$ cat src/rtl/rx_slip_ctrl.sv
// rx_slip_ctrl
//   Turns one-cycle slip requests from the block-lock FSM into transceiver
//   RXSLIP pulses followed by a settle gap, and holds the lock FSM off while
//   the RX data is unstable. After MAX_SLIPS slips without lock, the next
//   request is escalated to a transceiver RX datapath reset instead.
//
// Ports:
//   i_clk               RX user clock
//   i_reset_n           asynchronous active-low reset
//   i_slip_req          slip request pulse from lock FSM
//   i_block_lock        block lock status
//   i_gt_rx_reset_done  transceiver RX reset complete (level)
//   o_gt_rxslip         RXSLIP to transceiver
//   o_gt_rx_reset       RX datapath reset request to transceiver
//   o_hold              lock FSM must not sample headers / must reset counters
//   o_busy              controller not idle
//   o_slip_count        slips since last lock or RX reset
//   o_lock_loss_count   saturating count of block_lock 1->0 edges
module rx_slip_ctrl #(
    parameter int SLIP_PULSE_CYCLES = 1,
    parameter int SLIP_WAIT_CYCLES  = 32,
    parameter int MAX_SLIPS         = 66,
    parameter int RX_RESET_CYCLES   = 16,
    parameter int CNT_W             = 8
) (
    input  logic             i_clk,
    input  logic             i_reset_n,
    input  logic             i_slip_req,
    input  logic             i_block_lock,
    input  logic             i_gt_rx_reset_done,
    output logic             o_gt_rxslip,
    output logic             o_gt_rx_reset,
    output logic             o_hold,
    output logic             o_busy,
    output logic [CNT_W-1:0] o_slip_count,
    output logic [CNT_W-1:0] o_lock_loss_count
);

    localparam int MAX_A   = (SLIP_PULSE_CYCLES > SLIP_WAIT_CYCLES) ? SLIP_PULSE_CYCLES : SLIP_WAIT_CYCLES;
    localparam int MAX_CYC = (MAX_A > RX_RESET_CYCLES) ? MAX_A : RX_RESET_CYCLES;
    localparam int TMR_W   = (MAX_CYC > 1) ? $clog2(MAX_CYC) : 1;

    typedef enum logic [2:0] {
        IDLE,
        SLIP_PULSE,
        SLIP_WAIT,
        RX_RESET,
        RESET_WAIT
    } state_t;

    state_t             state;
    logic [TMR_W-1:0]   tmr;
    logic               lock_q;
    logic [CNT_W-1:0]   slip_base;

    // A lock seen in the same IDLE cycle as a slip request clears the count
    // first, so the slip is counted from zero and never escalates.
    always_comb begin
        slip_base = i_block_lock ? '0 : o_slip_count;
    end

    always_ff @(posedge i_clk or negedge i_reset_n) begin
        if (!i_reset_n) begin
            state             <= IDLE;
            tmr               <= '0;
            lock_q            <= 1'b0;
            o_gt_rxslip       <= 1'b0;
            o_gt_rx_reset     <= 1'b0;
            o_hold            <= 1'b0;
            o_busy            <= 1'b0;
            o_slip_count      <= '0;
            o_lock_loss_count <= '0;
        end else begin
            lock_q <= i_block_lock;
            if (lock_q && !i_block_lock && (o_lock_loss_count != '1)) begin
                o_lock_loss_count <= o_lock_loss_count + 1'b1;
            end

            case (state)
                IDLE: begin
                    if (i_slip_req && (slip_base < CNT_W'(MAX_SLIPS))) begin
                        state        <= SLIP_PULSE;
                        tmr          <= TMR_W'(SLIP_PULSE_CYCLES - 1);
                        o_slip_count <= slip_base + 1'b1;
                        o_gt_rxslip  <= 1'b1;
                        o_hold       <= 1'b1;
                        o_busy       <= 1'b1;
                    end else if (i_slip_req) begin
                        state         <= RX_RESET;
                        tmr           <= TMR_W'(RX_RESET_CYCLES - 1);
                        o_gt_rx_reset <= 1'b1;
                        o_hold        <= 1'b1;
                        o_busy        <= 1'b1;
                    end else if (i_block_lock) begin
                        o_slip_count <= '0;
                    end
                end
                SLIP_PULSE: begin
                    if (tmr == '0) begin
                        state       <= SLIP_WAIT;
                        tmr         <= TMR_W'(SLIP_WAIT_CYCLES - 1);
                        o_gt_rxslip <= 1'b0;
                    end else begin
                        tmr <= tmr - 1'b1;
                    end
                end
                SLIP_WAIT: begin
                    if (tmr == '0) begin
                        state  <= IDLE;
                        o_hold <= 1'b0;
                        o_busy <= 1'b0;
                    end else begin
                        tmr <= tmr - 1'b1;
                    end
                end
                RX_RESET: begin
                    if (tmr == '0) begin
                        state         <= RESET_WAIT;
                        o_gt_rx_reset <= 1'b0;
                    end else begin
                        tmr <= tmr - 1'b1;
                    end
                end
                RESET_WAIT: begin
                    if (i_gt_rx_reset_done) begin
                        state        <= IDLE;
                        o_slip_count <= '0;
                        o_hold       <= 1'b0;
                        o_busy       <= 1'b0;
                    end
                end
                default: begin
                    state         <= IDLE;
                    o_gt_rxslip   <= 1'b0;
                    o_gt_rx_reset <= 1'b0;
                    o_hold        <= 1'b0;
                    o_busy        <= 1'b0;
                end
            endcase
        end
    end

endmodule
$ cat config.mk
export PLATFORM = ihp-sg13g2
export DESIGN_NAME = rx_slip_ctrl
export DESIGN_NICKNAME = d
export VERILOG_FILES = /design/src/rtl/rx_slip_ctrl.sv
export SDC_FILE = /design/constraint.sdc
export NUM_CORES = 1
export LEC_CHECK = 0
export BUFFER_PORTS_ARGS = -buffer_cell sg13g2_buf_2
export CORE_ASPECT_RATIO = 1.2
export CORE_UTILIZATION = 50
export CTS_CLUSTER_SIZE = 6
export DETAILED_ROUTE_END_ITERATION = 8
export PLACE_DENSITY_LB_ADDON = 0.3
export SYNTH_ARGS = -nofsm -noshare
export SYNTH_HDL_FRONTEND = slang
export SYNTH_SLANG_ARGS = --single-unit
$ cat constraint.sdc
create_clock -name i_clk -period 1.4 [get_ports i_clk]
set_input_delay 0 -clock i_clk [delete_from_list [all_inputs] [get_ports i_clk]]
set_output_delay 0 -clock i_clk [all_outputs]
set_load 0.02 [all_outputs]
======== After elaboration in Yosys (flattened, before gate mapping) ========
Index checks and enable logic that the tools add are counted.
Widths: inputs -> output; s select.
operators by class
  $add $sub $neg .......................... 3
  magnitude comparators ................... 1
  eq/ne operators ......................... 15
  muxes and demuxes ....................... 26
  bitwise logic cells ..................... 3
  reduce and logical (&&, ||, !) cells .... 18
operators with widths
  kind                 count
  $mux 8               4
  $mux 5               4
  $mux 3               6
  $add 8x1->8 const B  2
  $ne 2x2->1 const B   8
  $pmux 8 s2           1
  $pmux 3 s5           1
  $pmux 5 s3           1
  $reduce_and 3->1     3
  $lt 8x7->1 const B   1
  $ne 8x8->1 const B   1
  $reduce_and 4->1     2
  $eq 3x2->1 const B   2
  $mux 1               6
  $ne 3x3->1 const B   2
  $pmux 1 s3           2
  $reduce_or 3->1      2
  $logic_not 5->1      1
  $reduce_and 5->1     1
  $sub 5x1->5 const B  1
  $pmux 1 s4           1
  $reduce_or 2->1      2
  $eq 3x1->1 const B   1
  $eq 3x3->1 const B   1
  other kinds (6)      10
storage, ports and cells
  bits in registers ....................... 28

======== Depth between registers and ports, before layout ========
Gate-level depths: netlist of the first run.
  depth in word-level cells ............... 5
  depth in mapped cells ................... 7
  mapped depth without buffers ............ 5

======== Least setup slack after synthesis of the first run ========
OpenSTA, ideal clock, no wires.
  path kind ............................... reg2reg
  start point ............................. register o_slip_count[2]
  end point ............................... register tmr[0]
  setup time .............................. 0.122 ns
  data arrival time ....................... 0.955 ns
  setup slack ............................. 0.323 ns
  cell stages (with the launch flop) ...... 7
  buffers on the path ..................... 1
  clock period less this slack ............ 1.077 ns
  cell sequence ........................... dfrbpq_1 > nor3_2 > and4_1 > o21ai_1 > buf_1 > and2_1 > mux2_1
between the ends
  word-level cells in the longest chain between the ends .. 5
RTL lines
  item                                                             line  source
  start, declared                                                  35    output logic [CNT_W-1:0] o_slip_count,
  start signal, assigned                                           84    o_slip_count <= slip_base + 1'b1;
  $mux 8 (*)                                                       --
  $lt 8x7->1 (*)                                                   81    if (i_slip_req && (slip_base < CNT_W'(MAX_SLIPS))) begin
  $logic_and 1x1->1 (*)                                            81
  $ne 3x3->1 (no line) / $mux 5 (equally long branches)            --
  $reduce_and 3->1 (no line) / $pmux 5 s3 (equally long branches)  --
  end signal, assigned                                             83    tmr <= TMR_W'(SLIP_PULSE_CYCLES - 1);
  end signal, assigned                                             90    tmr <= TMR_W'(RX_RESET_CYCLES - 1);
  end signal, assigned                                             101   tmr <= TMR_W'(SLIP_WAIT_CYCLES - 1);
  end, declared                                                    52    logic [TMR_W-1:0] tmr;
Mark *: on every way between the ends. The rest lies on a longest branch, timed or not.
A chain may end at the register's enable or synchronous reset.

======== Final worst setup path of the first run ========
  start point ............................. register state[1]
  end point ............................... register o_slip_count[3]
between the ends
  word-level cells in the longest chain between the ends .. 3
RTL lines
  item                                                  line  source
  start, declared                                       51    state_t state;
  start signal, assigned                                64    state <= IDLE;
  start signal, assigned                                82    state <= SLIP_PULSE;
  start signal, assigned                                89    state <= RX_RESET;
  $eq 3x3->1 / $logic_not 3->1 (equally long branches)  79    case (state)
  $ne 2x2->1 (no line), or another cell as far along    --
  $reduce_and 3->1 (no line)                            --
Parallel ways exist; a longest one is shown, timed or not.

==> flow_metrics.py, run 1 <==
metrics = {
    "run_status": {
        "outcome": "finished clean",
    },
    "routing": {
        "wl_per_cell_um": 22.8,
        "dr.first_iter.drc_count": 61,
        "wl_um": 4730,
        "via_per_inst": 6.46,
        "dr.pass1.iters": 4,
        "wl_metal2_um": 2800,
        "metal4_length_um": 98,
        "antenna_left": 0,
        "drc": 0,
        "wl_metal3_um": 1840,
        "via_count": 1343,
    },
    "clock_tree": {
        "clock_sinks": 28,
        "postCtsHoldBufs": 0,
        "cts_tree": "done",
        "clk_path_buf_depth": 2,
        "postCtsSetupBuffers": 0,
        "cts_root_buf": "buf_4",
        "clk_pin_slew_ns": 0.05,
        "ctsResizeCount": 0,
        "cts-htree-levels": 2,
        "insertion_delay_ns": 0.19,
        "cts_buffers": 5,
    },
    "sta": {
        "fmax_mhz": 820,
        "relSlewSlack": 0.849,
        "skew_ns": 0.00513,
        "finalMaxSlewViolations": 0,
        "fin_crit_sh": 0.872,
        "worst_pin_slew_ns": 0.377,
        "fin_setup_tns_ns": 0,
        "hold_viol": 0,
        "post-route-min-period_ns": 1.22,
        "drv_fanout": 0,
        "setup_viol": 0,
        "rsz0062_at_grt": "false",
    },
    "cells_and_area": {
        "n_fill_cell": 307,
        "area_delta_synth_final_pct": 10.3,
        "nNetsFinal": 215,
        "utilization": 0.573,
        "diodes": 0,
        "drive_gt1_frac": 0.168,
        "finalNonFillerCells": 208,
    },
    "synthesis": {
        "synth_warnings": 1,
        "yosys.area_share.simple": 0.247,
        "ys_ff_latch": 28,
        "synth_compound_area_frac": 0.188,
        "ys_seq_area_frac": 0.492,
        "synth_cells": 177,
        "yosys.cell_types.count": 30,
        "syn_nets": 182,
        "netlist_area_sq_mm": 0.00279,
        "synth_xor_xnor_area_share": 0.0260,
        "synth_comb_area_leader": "simple AND/OR/NAND/NOR gates",
        "yosys_most_used_dff": "dfrbpq_1",
        "synthMuxAreaShare": 0.00651,
        "avgSynthCellArea_sq_um": 15.8,
    },
    "die": {
        "tap_cells": 0,
        "io_pins": 25,
        "fp.dieArea_sq_mm": 0.0121,
        "initial_core_util": 0.519,
        "die_width_um": 103,
        "coreArea_sq_mm": 0.00537,
        "rows": 21,
        "die_y_um": 117,
    },
    "power_and_ir_drop": {
        "clockPowerShare": 0.109,
        "p_switching_uw": 790,
        "comb_power_share": 0.290,
        "switching_share": 0.295,
        "ir_worst_vdd_v": 0.00589,
        "cellLeakagePower_nw": 157,
        "p_int_mw": 1.89,
        "power_density_mw_per_mm2": 870,
        "power_frac_seq": 0.601,
    },
    "min_path": {
        "holdCritStartpoint": "i_slip_req",
        "hold_depth": 3,
        "holdPathEnd": "state[0]$_DFFE_PN0P_",
        "min_path_type": "input port to register",
    },
    "setup_path": {
        "cp.required_ns": 1.48,
        "worst-r2r-setup-slack_ns": 0.18,
        "critPathTopFamily": "simple AND/OR/NAND/NOR gates",
        "path_cells": "or2_2 -> nor2_2 -> nand4_1 -> o21ai_1 -> a21o_1",
        "endpoint_kind": "register",
        "critPathKind": "register to register",
        "start_kind": "register",
        "crit_path_max_fanout": 7,
        "regToRegEndpoint": "o_slip_count[3]$_DFFE_PN0P_",
        "reg2reg_from": "state[1]$_DFFE_PN0P_",
        "worstPathArrival_ns": 1.30,
        "cp_slowest_stage_delay_ns": 0.28,
        "reg2reg_depth": 5,
        "critPathSlowestCell": "nand4_1",
        "path_buf_inv": 0,
    },
    "flow_run": {
        "cap_violations": 0,
    },
    "global_routing": {
        "grt_usage": 0.0572,
        "antenna_found_initial": 0,
        "grt_pass1_wl_um": 7900,
        "grt-ovfl-total": 0,
        "grt_start_max_net_pins": 9,
        "grt_pass1_vias": 1297,
    },
    "placed_design": {
        "dp.cells": 203,
        "place_congestion": 0.451,
        "place.port_buffers": 24,
        "hpwl_um": 3730,
    },
}
[stage by stage]
| step | total power, mW | hold WS (ns) | setup WS [ns] | cell area, sq um |
|---|---|---|---|---|
| 2_1_floorplan | 2.15 | 0.0322 | 0.323 | 2790 |
| 3_3_place_gp | 2.38 | 0.224 | 0.245 | 3000 |
| 3_5_place_dp | 2.40 | 0.225 | 0.210 | 3000 |
| 4_1_cts | 2.69 | 0.0133 | 0.182 | 3080 |
| 5_1_grt | 2.84 | 0.0213 | 0.0628 | 3080 |
| 6_report | 2.68 | 0.0166 | 0.180 | 3080 |
[cells in the mapped netlist, types with 5 or more instances]
cell,count,area share
inv_1,11,0.021
nand2b_1,5,0.016
o21ai_1,20,0.065
nand4_1,5,0.020
nor3_1,7,0.023
a21o_1,7,0.032
and2_1,5,0.016
dfrbpq_1,28,0.49
nand3_1,7,0.023
a21oi_1,20,0.065
nand2_1,14,0.036
nor2b_1,5,0.016
nor2_1,12,0.031
[registers in the layout, indices dropped and copies added, names as in the netlist]
signal,cells
state,3
o_lock_loss_count,8
lock_q,1
o_busy,1
o_gt_rxslip,1
tmr,5
o_gt_rx_reset,1
o_slip_count,8
[how the worst max path moves through the flow]
stage | start | to | slack, ns | cells past startpoint
6_report | state[1]$_DFFE_PN0P_ | o_slip_count[3]$_DFFE_PN0P_ | 0.18 | 5
5_1_grt | state[1]$_DFFE_PN0P_ | o_slip_count[3]$_DFFE_PN0P_ | 0.06 | 5
4_1_cts | state[1]$_DFFE_PN0P_ | o_slip_count[3]$_DFFE_PN0P_ | 0.18 | 5
3_5_place_dp | state[1]$_DFFE_PN0P_ | o_slip_count[3]$_DFFE_PN0P_ | 0.21 | 5
3_3_place_gp | o_slip_count[1]$_DFFE_PN0P_ | tmr[0]$_DFFE_PN0P_ | 0.25 | 5
2_1_floorplan | o_slip_count[2]$_DFFE_PN0P_ | tmr[0]$_DFFE_PN0P_ | 0.32 | 6
[area by class of cell]
class	instances	area, sq um	area share
clock buffers	5	72.6	0.0236
inverters	11	59.9	0.0195
flip-flops and latches	28	1370	0.446
multi-input cells	133	1300	0.424
repair buffers	31	269	0.0873
[routing by layer]
layer,global-route usage,part of all wire,up-vias
Metal1,-,-,707
Metal2,0.160,0.59,615
Metal3,0.0794,0.39,21
Metal4,0,0.021,0
Metal5,0,0,-
[cells by family (layout without fill, tap and decap cells)]
kind of cell,count (synthesis),count (layout)
AOI/OAI and AO/OA,53,53
xor gates and xnor gates,5,5
buffers and inverters,16,47
muxes,1,1
DFF,28,28
and+or+nand+nor,74,74
[power by group through the flow]
stage | logic, mW | clock network (mW) | registers [mW]
global route | 0.874 | 0.328 | 1.64
floorplan | 0.479 | 0 | 1.67
detailed placement | 0.779 | 0 | 1.62
global placement | 0.767 | 0 | 1.61
CTS | 0.783 | 0.298 | 1.61
finish | 0.775 | 0.292 | 1.61
[worst min-delay path, stage by stage]
cell,delay [ns]
buf_2,0.08
a22oi_1,0.07
nor2_1,0.04
[layout by cell type, fill, tap and decap left out, drive strengths merged]
master / n
xor2: 1
buf: 36
nand2b: 5
nand3b: 1
nand3: 7
a21oi: 21
mux2: 1
a22oi: 4
inv: 11
a21o: 7
or2: 4
o21ai: 20
and3: 1
and4: 2
dfrbpq: 28
nor3: 9
or3: 2
nand2: 14
and2: 5
a221oi: 1
nor4: 1
nor2: 13
nor2b: 5
xnor2: 4
nand4: 5
No activity file was read; power rests on OpenSTA's default activity.
==> run 2, diff against run 1 <==
SETUP_SLACK_MARGIN = 0.4   (was default)
SLEW_MARGIN = 20   (was default)
==> run 2 against run 1 <==
Global-route usage increased by 1.2 points. Cell count rose by 25%. First-iteration DRC count grew to 2.6 times the previous value. Core utilization grew 9.8 points. Sequential share of layout area shrank 5.7 points.
==> flow_metrics.py, run 2 (synthesized netlist as in run 1, its figures left out) <==
metrics = {
    "clock_tree": {
        "cts_tree": "done",
        "clk_path_buf_depth": 2,
        "insertion_delay_ns": 0.20,
        "cts-htree-levels": 2,
        "postCtsHoldBufs": 0,
        "clk_pin_slew_ns": 0.05,
        "clock_sinks": 28,
        "cts_root_buf": "buf_4",
        "cts_buffers": 5,
    },
    "power_and_ir_drop": {
        "power_mw": 3.00,
        "switching_share": 0.307,
        "cellLeakagePower_nw": 131,
        "p_switching_uw": 921,
        "comb_power_share": 0.357,
        "power_density_mw_per_mm2": 832,
        "power_frac_seq": 0.537,
        "clockPowerShare": 0.106,
        "ir_worst_vdd_v": 0.00884,
        "p_int_mw": 2.08,
    },
    "setup_path": {
        "critical_path_depth": 5,
        "worstSetupStartpoint": "o_slip_count[0]$_DFFE_PN0P_",
        "worst-r2r-setup-slack_ns": 0.29,
        "reg2reg_from": "o_slip_count[0]$_DFFE_PN0P_",
        "start_kind": "register",
        "path_buf_inv": 0,
        "endpoint_kind": "register",
        "cp_slowest_stage_delay_ns": 0.26,
        "path_cells": "nand3b_1 -> or2_1 -> nor3_2 -> a21o_1 -> a21oi_2",
        "worstPathArrival_ns": 1.19,
        "critPathKind": "register to register",
        "crit_path_max_fanout": 6,
        "critPathSlowestCell": "dfrbpq_1",
        "regToRegEndpoint": "o_slip_count[5]$_DFFE_PN0P_",
        "critPathTopFamily": "simple AND/OR/NAND/NOR gates",
        "cp.required_ns": 1.48,
        "reg2reg_depth": 5,
        "crit_end": "o_slip_count[5]$_DFFE_PN0P_",
    },
    "global_routing": {
        "grt_pass1_wl_um": 9370,
        "grt_usage": 0.0694,
        "grt_start_max_net_pins": 9,
        "grt-ovfl-total": 0,
        "grt_pass1_vias": 1445,
        "antenna_found_initial": 0,
    },
    "routing": {
        "wl_metal3_um": 2360,
        "antenna_left": 0,
        "wl_um": 6250,
        "drc": 0,
        "dr.first_iter.drc_count": 161,
        "via_count": 1632,
        "wl_metal2_um": 3350,
        "metal4_length_um": 544,
        "dr.pass1.iters": 4,
        "wl_per_cell_um": 24.1,
        "via_per_inst": 6.30,
    },
    "cells_and_area": {
        "diodes": 0,
        "seq_area_sq_mm": 0.00140,
        "area_delta_synth_final_pct": 29.3,
        "layout_commonest_cell": "buf_1",
        "nNetsFinal": 264,
        "n_fill_cell": 273,
        "top_regs": "o_lock_loss_count: 8 flops, o_slip_count: 8 flops, tmr: 5 flops",
        "multi_input_area_sq_mm": 0.00138,
        "drive_gt1_frac": 0.301,
        "final_cell_mix": "buf_1, buf_2, o21ai_1",
    },
    "sta": {
        "skew_ns": 0.0103,
        "post-route-min-period_ns": 1.11,
        "fin_setup_tns_ns": 0,
        "hold_viol": 0,
        "relSlewSlack": 0.912,
        "fin_crit_sh": 0.790,
        "setup_viol": 0,
        "fmax_mhz": 904,
        "worst_pin_slew_ns": 0.221,
        "rsz0062_at_grt": "true",
        "finalMaxSlewViolations": 0,
        "drv_fanout": 0,
    },
    "die": {
        "rows": 21,
        "io_pins": 25,
        "die_y_um": 117,
        "coreArea_sq_mm": 0.00537,
        "tap_cells": 0,
        "die_width_um": 103,
        "fp.dieArea_sq_mm": 0.0121,
        "initial_core_util": 0.519,
    },
    "min_path": {
        "min_path_type": "input port to asynchronous set/reset pin",
    },
    "run_status": {
        "outcome": "finished clean",
    },
    "flow_run": {
        "cap_violations": 0,
    },
    "placed_design": {
        "place_congestion": 0.460,
        "place.port_buffers": 24,
        "hpwl_um": 3920,
    },
}
==> run 2: area by class of cell <==
cell class | instances | share of cell area
Clock buffer | 7 | 0.0242
Inverter | 11 | 0.0171
Multi-Input combinational cell | 133 | 0.384
Sequential cell | 28 | 0.389
Timing Repair Buffer | 80 | 0.186
==> run 2: power by group through the flow <==
| stage | logic [mW] | registers [mW] | clock network [mW] |
|---|---|---|---|
| 3_5_place_dp | 0.787 | 1.64 | 0 |
| 3_3_place_gp | 0.772 | 1.63 | 0 |
| 5_1_grt | 1.19 | 1.63 | 0.363 |
| 4_1_cts | 0.936 | 1.61 | 0.324 |
| 2_1_floorplan | 0.481 | 1.68 | 0 |
| 6_report | 1.07 | 1.61 | 0.317 |
==> run 2: worst min-delay path by stage <==
stage,from,endpoint,cells after the start
finish,i_reset_n,o_slip_count[7]$_DFFE_PN0P_,1
global route,i_reset_n,o_slip_count[7]$_DFFE_PN0P_,1
CTS,i_gt_rx_reset_done,o_busy$_DFFE_PN0P_,3
detailed placement,i_reset_n,o_lock_loss_count[6]$_DFFE_PN0P_,1
global placement,i_reset_n,o_lock_loss_count[6]$_DFFE_PN0P_,1
floorplan,i_block_lock,lock_q$_DFF_PN0_,0
==> run 2: stage by stage <==
stage / utilization / area (sq um) / setup slack, ns / std cells / hold slack (ns)
6_report: 0.671 / 3610 / 0.294 / 259 / 0.0528
5_1_grt: 0.671 / 3610 / 0.224 / 259 / 0.0460
3_5_place_dp: 0.564 / 3030 / 0.212 / 204 / 0.255
4_1_cts: 0.632 / 3400 / 0.359 / 239 / 0.0431
2_1_floorplan: - / 2810 / 0.376 / 177 / 0.0322
3_3_place_gp: 0.564 / 3030 / 0.234 / 204 / 0.256
==> run 2: repair_timing <==
item,4_1_cts,5_1_grt
pin swaps,22,22
setup buffers,28,20
endpoints found under the setup margin,20,23
gates resized for setup,15,18
==> run 2: metal layers <==
metal / GRT usage / share of wire / up-vias
Metal5: 0 / 0 / -
Metal4: 0 / 0.087 / 0
Metal3: 0.0905 / 0.38 / 92
Metal2: 0.202 / 0.54 / 728
Metal1: - / - / 812
